### config.mk
export PLATFORM = asap7
export DESIGN_NAME = param_register_file
export DESIGN_NICKNAME = d
export VERILOG_FILES = /design/src/rtl/param_register_file.sv
export SDC_FILE = /design/constraint.sdc
export NUM_CORES = 1
export LEC_CHECK = 0
export BUFFER_PORTS_ARGS = -buffer_cell BUFx3_ASAP7_75t_R
export CAP_MARGIN = 5
export CORE_ASPECT_RATIO = 0.9
export CORE_MARGIN = 1
export CORE_UTILIZATION = 30
export CORNER = TC
export DETAILED_ROUTE_END_ITERATION = 8
export PLACE_DENSITY = 0.5
export SYNTH_ARGS = -nofsm -noshare
export SYNTH_HDL_FRONTEND = slang
export SYNTH_SLANG_ARGS = --single-unit
### constraint.sdc
# times in ps, capacitances in fF
create_clock -name i_Clk -period 340 [get_ports i_Clk]
set_input_delay 17 -clock i_Clk [delete_from_list [all_inputs] [get_ports i_Clk]]
set_output_delay 17 -clock i_Clk [all_outputs]
set_load 2 [all_outputs]
### src/rtl/param_register_file.sv
// param_register_file: parametrised register file with NUM_RD synchronous read ports,
// one write port with same-cycle write-through, post-reset clear sweep and a
// per-register pending-write scoreboard.
// Ports: i_Clk/i_Rst (sync, active-high); i_WrEnable/i_WrAddr/i_DataIn write port;
// i_ResvEn/i_ResvAddr reserve port; i_RdAddr packed read addresses;
// o_RdData/o_RdPend registered read data and pending flags; o_Ready sweep done.
// Optional: define ZERO_REG_EN to hardwire entry 0 to zero.
module param_register_file #(
  parameter int DATA_W = 32,
  parameter int ADDR_W = 5,
  parameter int NUM_RD = 2
) (
  input  logic                     i_Clk,
  input  logic                     i_Rst,
  input  logic                     i_WrEnable,
  input  logic [ADDR_W-1:0]        i_WrAddr,
  input  logic [DATA_W-1:0]        i_DataIn,
  input  logic                     i_ResvEn,
  input  logic [ADDR_W-1:0]        i_ResvAddr,
  input  logic [NUM_RD*ADDR_W-1:0] i_RdAddr,
  output logic [NUM_RD*DATA_W-1:0] o_RdData,
  output logic [NUM_RD-1:0]        o_RdPend,
  output logic                     o_Ready
);
  localparam logic [0:0] CLEAR = 1'b0;
  localparam logic [0:0] READY = 1'b1;
  localparam int DEPTH = 2 ** ADDR_W;
  if (NUM_RD < 1 || NUM_RD > 4) begin : g_bad_num_rd
    $error("param_register_file: NUM_RD must be 1..4");
  end
  logic [0:0]        state;
  logic [ADDR_W:0]   cnt;
  logic [DATA_W-1:0] mem [DEPTH];
  logic [DEPTH-1:0]  pend, pend_clr;
  logic              rdy, we, re;
  assign rdy = state == READY;
  assign o_Ready = rdy;
`ifdef ZERO_REG_EN
  // Entry 0 never accepts writes or reservations, so the sweep's zero sticks.
  assign we = rdy && i_WrEnable && |i_WrAddr;
  assign re = rdy && i_ResvEn && |i_ResvAddr;
`else
  assign we = rdy && i_WrEnable;
  assign re = rdy && i_ResvEn;
`endif
  // Pending view after this cycle's write-clear but before this cycle's reserve-set.
  always_comb begin
    pend_clr = pend;
    if (we) pend_clr[i_WrAddr] = 1'b0;
  end
  always_ff @(posedge i_Clk) begin
    if (i_Rst) begin
      state <= CLEAR;
      cnt   <= '0;
      pend  <= '0;
    end else if (!rdy) begin
      cnt <= cnt + 1'b1;
      if (cnt == {1'b0, {ADDR_W{1'b1}}}) state <= READY;
    end else begin
      pend <= pend_clr;
      if (re) pend[i_ResvAddr] <= 1'b1;
    end
  end
  // Single write port shared by the sweep and the host keeps the array RAM-mappable.
  always_ff @(posedge i_Clk) begin
    if (!i_Rst && (!rdy || we)) mem[rdy ? i_WrAddr : cnt[ADDR_W-1:0]] <= rdy ? i_DataIn : '0;
  end
  always_ff @(posedge i_Clk) begin
    if (i_Rst || !rdy) begin
      o_RdData <= '0;
      o_RdPend <= '0;
    end else begin
      for (int k = 0; k < NUM_RD; k++) begin
        o_RdData[k*DATA_W +: DATA_W] <= (we && i_WrAddr == i_RdAddr[k*ADDR_W +: ADDR_W])
                                        ? i_DataIn : mem[i_RdAddr[k*ADDR_W +: ADDR_W]];
        o_RdPend[k] <= pend_clr[i_RdAddr[k*ADDR_W +: ADDR_W]];
      end
    end
  end
endmodule
==> results of run 1 <==
==> how the worst max path moves through the flow <==
stage	from	end	slack [ps]	depth (start not counted)
floorplan	o_Ready	mem[30][23]	23	10
global placement	i_RdAddr[5]	o_RdData[46]	-63	8
detailed placement	i_RdAddr[5]	o_RdData[46]	-74	8
CTS	o_Ready	mem[1][29]	-10	11
global route	o_Ready	mem[1][29]	-26	10
finish	o_Ready	mem[2][28]	-22	11
==> placed cells by master, fill, tap and decap left out, drive strengths merged, types with 5 or more instances in the layout <==
cell type  instances
NOR2             891
BUF             1133
OAI22             19
AOI21             14
NAND2           1214
AO221              6
OR3              532
CKINVDC            5
INV              630
OAI21              6
AO22              66
AO21             899
OA21             168
AND3              18
OR2               79
DFFHQN          1129
XNOR2              5
OR4               16
AND2              87
AND4              35
OA211           1034
AO33             128
AOI211            16
==> per-layer routing <==
metal / global-route usage [%] / part of all wire [%]
M6: 0 / 0.015
M2: 27.5 / 40
M5: 1.07 / 1.4
M4: 2.69 / 11
M7: 0 / 0
M3: 21.8 / 47
==> power by group through the flow <==
stage          sequential [mW]  combinational (mW)  clock [mW]
6_report                  4.71                1.84        3.67
5_1_grt                   4.73                1.90        3.80
4_1_cts                   4.71                1.80        3.68
3_5_place_dp              4.84                1.75           0
3_3_place_gp              4.84                1.74           0
2_1_floorplan             4.81                1.48           0
==> worst max-delay path, stage by stage, from the launching register on <==
cell and delay [ps]:
DFFHQNx1 61, INVx2 18, BUFx6f 24, NAND2x2 14, AOI21x1 29, NAND2x2 18
OR4x1 44, BUFx6f 27, BUFx6f 28, BUFx12f 19, NAND2x2 13, OA21x2 23
==> registers in the layout (all words and copies together), names as in the netlist <==
signal,flops
cnt,6
mem,1024
pend,32
o_RdData,64
o_Ready,1
o_RdPend,2
==> cell families (layout without fill, tap and decap cells) <==
| group | Yosys count | in the layout |
|---|---|---|
| AOI/OAI and AO/OA | 2367 | 2367 |
| xor gates and xnor gates | 6 | 6 |
| buffers and inverters | 1404 | 1768 |
| DFF | 1129 | 1129 |
| and+or+nand+nor | 2882 | 2882 |
==> cells in the mapped netlist (17+ instances only) <==
cell type	n	share of area, %
AND2x2	83	0.78
AND3x1	17	0.16
AND4x1	35	0.38
AO21x1	899	8.4
AO22x2	64	1.0
AO33x2	128	2.0
BUFx2	541	4.2
BUFx3	98	0.92
BUFx4f	47	0.59
BUFx6f	110	1.7
DFFHQNx1	1129	35
INVx1	601	2.8
NAND2x1	1209	11
NOR2x1	889	8.3
OA211x2	1034	13
OA21x2	168	1.8
OAI22x1	19	0.30
OR2x2	79	0.74
OR3x1	532	5.0
==> cell type report <==
cell class	instances	share of cell area, %
multi-input cells	5255	49.1
flip-flops and latches	1129	31.2
repair buffers	1047	12.1
clock buffers	86	2.97
inverters	606	2.54
well taps	587	1.62
clock inverters	29	0.371
==> per-stage QoR <==
stage                     hold slack [ps]  setup TNS (ps)  util (%)  power [mW]
after floorplan                      40.3               0         -        6.28
after global placement               57.9           -1852      31.4        6.59
after detailed placement             58.8           -1867      31.4        6.59
after CTS                           0.702            -839      33.6        10.2
after global routing                 11.1           -7672      34.0        10.4
final                                17.2           -3837      34.0        10.2
==> what timing repair did <==
item / CTS / global route
gates cloned: 25 / 24
hold buffers: 199 / 0
endpoints found under the hold margin: 1129 / 0
setup buffers: 8 / 39
gates resized for setup: 221 / 163
setup endpoints to repair: 803 / 890
pin swaps: 30 / 20
==> summary.txt, run 1 <==
Logic synthesis
  – Synthesized-area fraction occupied by and/or/nand/nor cells: between 20% and 30%
  – Synthesized-area fraction occupied by adder cells: 0%
  – Sequential element share of the synthesized area: 35.2%
  – Synthesized netlist net count: a little under 8000
  – Post-synthesis xor/xnor area fraction: 0.103%
  – Distinct cell type count after synthesis: 45
  – Yosys warning count: 1
  – Gate count of the mapped netlist: roughly 7800
  – Dominant combinational cell family by area after synthesis: compound AO/OA/AOI/OAI gates
  – Cell area after synthesis: 936 um2
  – Post-synthesis area per instance: ~0.12 um2
  – Compound-cell area share of the yosys netlist: between 20% and 30%
  – Prevailing post-synth register cell: DFFHQNx1
  – Synthesis-stage register bit count: between 1000 and 1500
  – Fraction of registers with async set/reset: 0%

Die
  – Initial Util: between 30 and 40%
  – Die Wd: about 60 um
  – Number of top-level pins: roughly 120
  – Std-Cell Core Area: approximately 3100 um2
  – Num rows: approximately 200
  – Overall die height: ~55 um
  – Area of the die: about 3300 um2

STA
  – Maximum clock frequency: about 2.8 GHz
  – Post-Route Skew: between 15 and 20 ps
  – Slack of the critical path: -21.8 ps
  – Slew Viols, Final: 0
  – Clock period minus worst slack: around 360 ps
  – Fraction of the cycle the final worst path needs: 106%
  – Max transition margin: 19.9%
  – Slew at the pin with the worst max-slew slack: between 200 and 300 ps
  – Unrepaired setup endpoints after global routing: true
  – Setup violations, final: approximately 600
  – Number of hold violations in the final report: 0

Route
  – Final ANT Viol Nets: 0
  – M2 wire length: approximately 13000 um
  – 1st-iter DRT viols: 2164
  – Total iterations of the first detailed-routing run: 4
  – Final routed wire length divided by cell count: between 3 and 4 um
  – Post-route DRC: 0
  – Wirelength, routed: approximately 33000 um
  – M4 wirelength from detailed routing: roughly 3600 um
  – Vias: approximately 77000
  – M3 routed WL: ~15000 um
  – Vias per std cell: 8.85

Clocking
  – Clock slew at the register clock pins of the worst setup and hold paths: 16 ps
  – Later-pin clock latency in the skew report: around 110 ps
  – Clock buffer count from CTS: between 60 and 70
  – CTS root buffer: BUFx16f
  – Max Buffers Root-to-Sink: 3
  – CTS H-Tree Depth: 2
  – CTS tree: built
  – TritonCTS Sinks: ~1100

Place
  – Area after detailed placement: 972 um2
  – Hpwl dp: ~21000 um
  – Routability Congestion: a little under 0.6
  – Post-placement setup slack: -73.7 ps
  – Buffers on Ports: about 120
  – Instance count after placement with tap cells included: 8333

Power and ir drop
  – Power density cells: 9700 nW/um2
  – Net Sw Power: roughly 2.7 mW
  – Peak supply drop: roughly 0.0075 V
  – Clock network fraction of design power: between 30% and 40%
  – Relative contribution of sequential cells to total power: a little under half
  – Power Internal: approximately 7.5 mW
  – Portion of total power attributed to combinational logic: 18.0%
  – Leakage power: approximately 1100 nW
  – Net switching fraction of the power: between 20% and 30%

Worst setup path
  – Worst reg2reg path depth: 11
  – Worst-path fanout max: 6
  – Crit path capture type: flip-flop
  – R2r setup slk: -22 ps
  – Startpoint type of the worst setup path: flip-flop
  – Start of the worst register-to-register path: o_Ready
  – Data arrival time of the worst path: approximately 450 ps
  – Worst Path Required: approximately 420 ps
  – Critical R2R Capture: mem[2][28]
  – Kind of critical path: reg -> reg

Status
  – Run status: finished with violations
  – Violations in the final reports: setup timing

Global route
  – Total global routing overflow: 0
  – Total track usage: 10.9%
  – First-pass GRT wire length: between 40000 and 50000 um
  – Largest net degree at the start of global routing: 77
  – Via count of the first global-routing pass: ~63000

Layout
  – Final standard cell area without fillers: approximately 1100 um2
  – Area Growth Syn to Fin: 12.6%
  – Net count of the finished layout: 8156
  – Multi-input gate area in the final layout: roughly 520 um2
  – Diode insertion count for antenna repair: 0
  – Fraction of final layout cells with drive strength greater than 1: 35.4%
  – Storage cell area: about 330 um2
  – Fill count: ~14000
  – Post-route non-filler standard cell count: 8739

Min path
  – Terminating pin of the worst hold path: o_RdData[1]
  – Number of cells on the worst hold path: 6
  – Launch instance of the worst min-delay path: i_DataIn[1]
  – Class of the worst hold path: in -> reg

Flow run
  – Number of maximum-capacitance violations: 0
(Power assumes the default switching activity.)
==> run 2: changes to the inputs <==
--- a/config.mk
+++ b/config.mk
@@ -5,6 +5,7 @@
 export SDC_FILE = /design/constraint.sdc
 export NUM_CORES = 1
 export LEC_CHECK = 0
+export ABC_AREA = 1
 export BUFFER_PORTS_ARGS = -buffer_cell BUFx3_ASAP7_75t_R
 export CAP_MARGIN = 5
 export CORE_ASPECT_RATIO = 0.9
==> run 2 against run 1 <==
Effect of this change:
- the flow still finishes with violations (setup timing)
- sequential power shrank 5.9%
- non-clock buffer count up 30
- die area increased by 2.8%
- critical path type unchanged
- critical endpoint is now mem[31][11]
- largest cell class unchanged
==> summary.txt, run 2 <==
Status
  – Run status: finished with violations
  – Violations in the final reports: setup timing

Place
  – Instance count after placement with tap cells included: 8605 (+3.3%)
  – Hpwl dp: 26400 um (+24%)
  – Area after detailed placement: 1010 um2 (+3.5%)
  – Routability Congestion: 0.608 (+3.9%)
  – Buffers on Ports: 122 (unchanged)
  – Post-placement setup slack: -29.1 ps (+44.5 ps)

Logic synthesis
  – Synth cell count leaders: AO21x1 (1880), DFFHQNx1 (1129), OR3x1 (1032)
  – Cell taking the most area after synthesis: DFFHQNx1
  – Dominant combinational cell family by area after synthesis: compound AO/OA/AOI/OAI gates
  – Compound-cell area share of the yosys netlist: 37.2% (+9.9 points)
  – Area share of the leading cell type in the synthesized netlist: 34.2% (-0.99 points)
  – Distinct cell type count after synthesis: 37 (-18%)
  – Largest cells by area after synthesis: DFFHQNx1 (34%), AO21x1 (17%), OAI21x1 (11%)
  – Synthesized-area fraction occupied by adder cells: 0% (unchanged)
  – Cell area after synthesis: 963 um2 (+2.9%)
  – Synthesized-area fraction occupied by and/or/nand/nor cells: 19.6% (-7.6 points)
  – Gate count of the mapped netlist: 8059 (+3.5%)
  – Fraction of registers with async set/reset: 0% (unchanged)
  – Yosys warning count: 1 (unchanged)
  – Synthesis-stage register bit count: 1129 (unchanged)
  – Synthesized netlist net count: 8115 (+3.5%)
  – Sequential element share of the synthesized area: 34.2% (-0.99 points)
  – Post-synthesis xor/xnor area fraction: 0.118% (+0.015 points)
  – Most frequently used cell type in the post-synthesis netlist: AO21x1
  – Post-synthesis area per instance: 0.120 um2 (-0.56%)
  – Prevailing post-synth register cell: DFFHQNx1

Clocking
  – CTS H-Tree Depth: 3 (+1)
  – Later-pin clock latency in the skew report: 105 ps (-3 ps)
  – CTS tree: built
  – Clock slew at the register clock pins of the worst setup and hold paths: 16 ps (about the same)
  – TritonCTS Sinks: 1129 (unchanged)
  – Max Buffers Root-to-Sink: 3 (unchanged)
  – Clock buffer count from CTS: 68 (+11%)
  – CTS root buffer: BUFx16f

Die
  – Std-Cell Core Area: 3190 um2 (+3.0%)
  – Initial Util: 30.2% (-0.038 points)
  – Overall die height: 55.8 um (+1.4%)
  – Die Wd: 61.7 um (+1.4%)
  – Area of the die: 3440 um2 (+2.8%)
  – Num rows: 198 (+1.5%)
  – Number of top-level pins: 123 (unchanged)

STA
  – Maximum clock frequency: 2.64 GHz (-4.3%)
  – Unrepaired setup endpoints after global routing: true
  – Slack of the critical path: -38.1 ps (-16.3 ps)
  – Max transition margin: 13.8% (-6.1 points)
  – Setup violations, final: 1048 (+74%)
  – Clock period minus worst slack: 378 ps (+16.3 ps)
  – Slew Viols, Final: 0 (unchanged)
  – Setup total negative slack: -18109 ps (-14272 ps)
  – Post-Route Skew: 10.4 ps (-6.85 ps)
  – Slew at the pin with the worst max-slew slack: 276 ps (+19.6 ps)
  – Number of hold violations in the final report: 0 (unchanged)
  – Fraction of the cycle the final worst path needs: 111% (+4.8 points)

Route
  – 1st-iter DRT viols: 1955 (-9.7%)
  – Total iterations of the first detailed-routing run: 7 (+3)
  – Vias: 85800 (+11%)
  – Post-route DRC: 0 (unchanged)
  – Final ANT Viol Nets: 0 (unchanged)
  – Final routed wire length divided by cell count: 4.44 um (+19%)
  – Vias per std cell: 9.56 (+8.0%)
  – Wirelength, routed: 39800 um (+22%)

Worst setup path
  – Worst Path Required: 425 ps (+2 ps)
  – Worst-path fanout max: 18 (+12)
  – Data arrival time of the worst path: 463 ps (+18 ps)
  – Startpoint type of the worst setup path: flip-flop
  – Crit path capture type: flip-flop
  – Kind of critical path: reg -> reg

Global route
  – Total global routing overflow: 0 (unchanged)
  – Total track usage: 13.0% (+2.1 points)
  – Largest net degree at the start of global routing: 140 (+82%)
  – First-pass GRT wire length: 52600 um (+20%)
  – Via count of the first global-routing pass: 69500 (+11%)

Layout
  – Final standard cell area without fillers: 1080 um2 (+2.7%)
  – Top library cells by usage in the layout, fill and taps aside: AO21x1 (1878), DFFHQNx1 (1128), OR3x1 (1032)
  – Net count of the finished layout: 8381 (+2.8%)
  – Post-route core utilization: 33.9% (-0.11 points)
  – Fraction of final layout cells with drive strength greater than 1: 18.6% (-17 points)
  – Number of flip-flops under the largest register name: 1024 (unchanged)
  – Fill count: 14700 (+3.3%)
  – Most common library cell in the layout ignoring fill and taps: AO21x1
  – Area Growth Syn to Fin: 12.4%
  – Post-route non-filler standard cell count: 8969 (+2.6%)
  – Diode insertion count for antenna repair: 0 (unchanged)

Flow run
  – Number of maximum-capacitance violations: 0 (unchanged)

Power and ir drop
  – Leakage power: 1100 nW (+1.5%)
  – Peak supply drop: 0.00668 V (-11%)
  – Power density cells: 9360 nW/um2 (-3.5%)

Min path
  – Class of the worst hold path: in -> reg
==> run 2: worst max-delay path, stage by stage (launching register included) <==
cell,delay (ps)
DFFHQNx3,74
BUFx6f,26
INVx6,10
NAND2x2,12
NAND2x2,24
BUFx3,25
AND3x4,35
BUFx6f,22
AND2x4,21
INVx4,12
BUFx6f,24
OR3x1,43
OAI21x1,9
==> run 2: kinds of logic (layout without fill, tap and decap cells) <==
family,Yosys count,after routing
buffers and inverters,1253,1567
xor gates and xnor gates,7,7
and+or+nand+nor,2113,2113
AOI/OAI and AO/OA,3557,3557
DFF,1129,1129
==> run 2: power breakdown <==
part	internal, mW	total (mW)	switching [mW]
logic	0.721	1.64	0.915
clock network	2.49	4.06	1.56
registers	4.23	4.43	0.200
total	7.44	10.1	2.68
==> run 2: worst paths after layout <==
| path | start | end | slack [ps] | depth (start not counted) |
|---|---|---|---|---|
| setup / recovery | o_Ready | mem[31][11] | -38 | 12 |
| hold / removal | i_DataIn[31] | o_RdData[63] | 23 | 7 |
| setup reg to reg | o_Ready | mem[31][11] | -38 | 12 |
| hold reg to reg | mem[24][13] | mem[24][13] | 53 | 1 |
==> run 2: final cells by class <==
cell class	instances	area [um2]	area share, %
clock buffers	101	37.4	3.45
clock inverters	17	1.85	0.171
inverters	372	19.0	1.75
multi-input cells	5677	549	50.7
flip-flops and latches	1129	329	30.4
well taps	596	17.4	1.61
repair buffers	1077	128	11.9
==> run 2: per-stage QoR <==
stage               power [mW]  hold WS (ps)
global placement          6.11          42.0
floorplan                 5.72          23.3
detailed placement        6.12          42.6
finish                    10.1          22.7
CTS                       10.1         0.121
global route              10.3          14.1
==> run 2: layer usage <==
layer | wire length, um | track usage [%]
M2 | 15200 | 31.9
M3 | 17900 | 24.9
M4 | 5950 | 5.47
M5 | 760 | 1.62
M6 | 26 | 0
M7 | 2 | 0
==> run 2: timing repair <==
item	in CTS	in global routing
setup buffers	13	29
setup endpoints to repair	1033	1082
hold buffers	170	0
hold endpoints to repair	532	0
pin swaps	44	76
gates cloned	16	18
gates resized for setup	206	139
==> run 3: changes to the inputs <==
--- a/config.mk
+++ b/config.mk
@@ -8,7 +8,6 @@
 export ABC_AREA = 1
 export BUFFER_PORTS_ARGS = -buffer_cell BUFx3_ASAP7_75t_R
 export CAP_MARGIN = 5
-export CORE_ASPECT_RATIO = 0.9
 export CORE_MARGIN = 1
 export CORE_UTILIZATION = 30
 export CORNER = TC
==> run 3 against run 2 <==
Effect of this change:
- the run still ends with setup timing unresolved
- core utilization grew 1.2 points
- combinational power about the same
- cell area grew 3.5%
- sequential share of layout area is 1.0 points lower
- critical path depth fell by 6
- first-iteration DRC count about the same
- die area is essentially flat
- largest power group unchanged
==> summary.txt, run 3 (same netlist as run 2, synthesis figures left out) <==
STA
  – Unrepaired setup endpoints after global routing: true
  – Slew at the pin with the worst max-slew slack: 268 ps (-8.29 ps)
  – Fraction of the cycle the final worst path needs: 118% (+6.5 points)
  – Max transition margin: 16.4% (+2.6 points)
  – Post-Route Skew: 12.7 ps (+2.29 ps)
  – Setup violations, final: 1092 (+4.2%)
  – Slack of the critical path: -60.2 ps (-22.1 ps)
  – Slew Viols, Final: 0 (unchanged)
  – Number of hold violations in the final report: 0 (unchanged)
  – Clock period minus worst slack: 400 ps (+22.1 ps)
  – Setup total negative slack: -32719 ps (-14610 ps)
  – Maximum clock frequency: 2.50 GHz (-5.5%)

Die
  – Overall die height: 58.7 um (+5.2%)
  – Die Wd: 58.7 um (-5.0%)
  – Area of the die: 3440 um2 (about the same)
  – Std-Cell Core Area: 3190 um2 (+0.11%)
  – Num rows: 209 (+5.6%)
  – Initial Util: 30.2% (-0.033 points)
  – Number of top-level pins: 123 (unchanged)

Clocking
  – TritonCTS Sinks: 1129 (unchanged)
  – Max Buffers Root-to-Sink: 3 (unchanged)
  – CTS root buffer: BUFx16f
  – Clock buffer count from CTS: 70 (+2.9%)
  – CTS H-Tree Depth: 3 (unchanged)
  – Clock slew at the register clock pins of the worst setup and hold paths: 17 ps (about the same)
  – Later-pin clock latency in the skew report: 105 ps (about the same)
  – CTS tree: built

Layout
  – Post-route non-filler standard cell count: 9149 (+2.0%)
  – Top library cells by usage in the layout, fill and taps aside: AO21x1 (1878), DFFHQNx1 (1128), OR3x1 (1032)
  – Fraction of final layout cells with drive strength greater than 1: 20.1% (+1.5 points)
  – Diode insertion count for antenna repair: 0 (unchanged)
  – Most common library cell in the layout ignoring fill and taps: AO21x1
  – Area Growth Syn to Fin: 16.3%
  – Post-route core utilization: 35.1% (+1.2 points)
  – Net count of the finished layout: 8522 (+1.7%)
  – Number of flip-flops under the largest register name: 1024 (unchanged)
  – Fill count: 14700 (+0.088%)

Power and ir drop
  – Peak supply drop: 0.00578 V (-14%)
  – Clock network fraction of design power: 40.3% (+0.2 points)
  – Total power after layout: 10.2 mW (+0.64%)
  – Power density cells: 9090 nW/um2 (-2.8%)
  – Power Internal: 7.45 mW (about the same)
  – Portion of total power attributed to combinational logic: 16.1% (about the same)
  – Leakage power: 1220 nW (+11%)
  – Relative contribution of sequential cells to total power: 43.5% (-0.3 points)
  – Net switching fraction of the power: 26.9% (+0.40 points)
  – Net Sw Power: 2.74 mW (+2.2%)

Status
  – Run status: finished with violations
  – Violations in the final reports: setup timing

Route
  – Vias: 87400 (+1.9%)
  – Post-route DRC: 0 (unchanged)
  – Final routed wire length divided by cell count: 4.57 um (+3.0%)
  – Total iterations of the first detailed-routing run: 6 (-1)
  – 1st-iter DRT viols: 1954 (-0.051%)
  – Vias per std cell: 9.55 (about the same)
  – Wirelength, routed: 41800 um (+5.1%)
  – Final ANT Viol Nets: 0 (unchanged)

Worst setup path
  – Worst Path Required: 421 ps (-4 ps)
  – Startpoint type of the worst setup path: flip-flop
  – Crit path capture type: flip-flop
  – Kind of critical path: reg -> reg
  – Data arrival time of the worst path: 482 ps (+18 ps)
  – Worst-path fanout max: 60 (+42)

Place
  – Instance count after placement with tap cells included: 8629 (+0.28%)
  – Hpwl dp: 26600 um (+1.0%)
  – Routability Congestion: 0.617 (+1.6%)
  – Buffers on Ports: 122 (unchanged)

Global route
  – Total track usage: 13.7% (+0.61 points)
  – Total global routing overflow: 0 (unchanged)
  – First-pass GRT wire length: 54300 um (+3.3%)
  – Largest net degree at the start of global routing: 157 (+12%)
  – Via count of the first global-routing pass: 69900 (+0.53%)

Flow run
  – Number of maximum-capacitance violations: 0 (unchanged)

Min path
  – Class of the worst hold path: in -> reg
==> run 3: path summary, 6_finish.rpt <==
path              slack [ps]     endpoint  depth (start not counted)         start
hold / removal            16  mem[11][15]                          6  i_DataIn[15]
hold reg to reg           53  mem[16][25]                          1   mem[16][25]
setup / recovery         -60   mem[8][26]                          6       o_Ready
setup reg to reg         -60   mem[8][26]                          6       o_Ready
==> run 3: stage by stage <==
stage	setup WS, ps	instance area, um2	hold slack (ps)
2_1_floorplan	21.1	963	23.3
3_3_place_gp	-54.4	1000	42.7
3_5_place_dp	-53.9	1000	43.6
4_1_cts	-27.3	1100	0.160
5_1_grt	-49.6	1120	7.06
6_report	-60.2	1120	16.0
==> run 3: cell type report <==
| cell class | instances | area, um2 | share of cell area (%) |
|---|---|---|---|
| flip-flops and latches | 1129 | 329 | 29.4 |
| clock inverters | 19 | 2.13 | 0.190 |
| well taps | 629 | 18.3 | 1.64 |
| repair buffers | 1216 | 163 | 14.6 |
| multi-input cells | 5677 | 550 | 49.1 |
| inverters | 372 | 20.0 | 1.79 |
| clock buffers | 107 | 37.6 | 3.35 |
==> run 3: worst max-delay path: stages (launching register included) <==
cell	delay (ps)
DFFHQNx3	86
BUFx6f	32
BUFx3	32
BUFx16f	34
BUFx16f	64
OR3x1	39
OAI21x1	9
==> run 3: power by group through the flow <==
stage                     registers [mW]  clock network, mW  logic (mW)
after floorplan                     4.53                  0        1.19
after global placement              4.56                  0        1.53
after detailed placement            4.56                  0        1.54
after CTS                           4.44               4.09        1.61
after global routing                4.44               4.22        1.68
final                               4.43               4.11        1.65
==> run 3: timing repair <==
| action | CTS | global route |
|---|---|---|
| setup endpoints to repair | 1089 | 1094 |
| hold endpoints to repair | 533 | 0 |
| gates resized for setup | 626 | 180 |
| hold buffers | 183 | 0 |
| gates cloned | 49 | 37 |
| setup buffers | 69 | 63 |
| pin swaps | 70 | 92 |
==> run 3: metal layers <==
layer / track usage, % / wire length, um / part of all wire [%]
M7: 0 / 0 / 0
M6: 0.0967 / 59 / 0.14
M5: 2.50 / 1230 / 2.9
M4: 4.90 / 5980 / 14
M3: 27.4 / 19700 / 47
M2: 31.7 / 14900 / 36
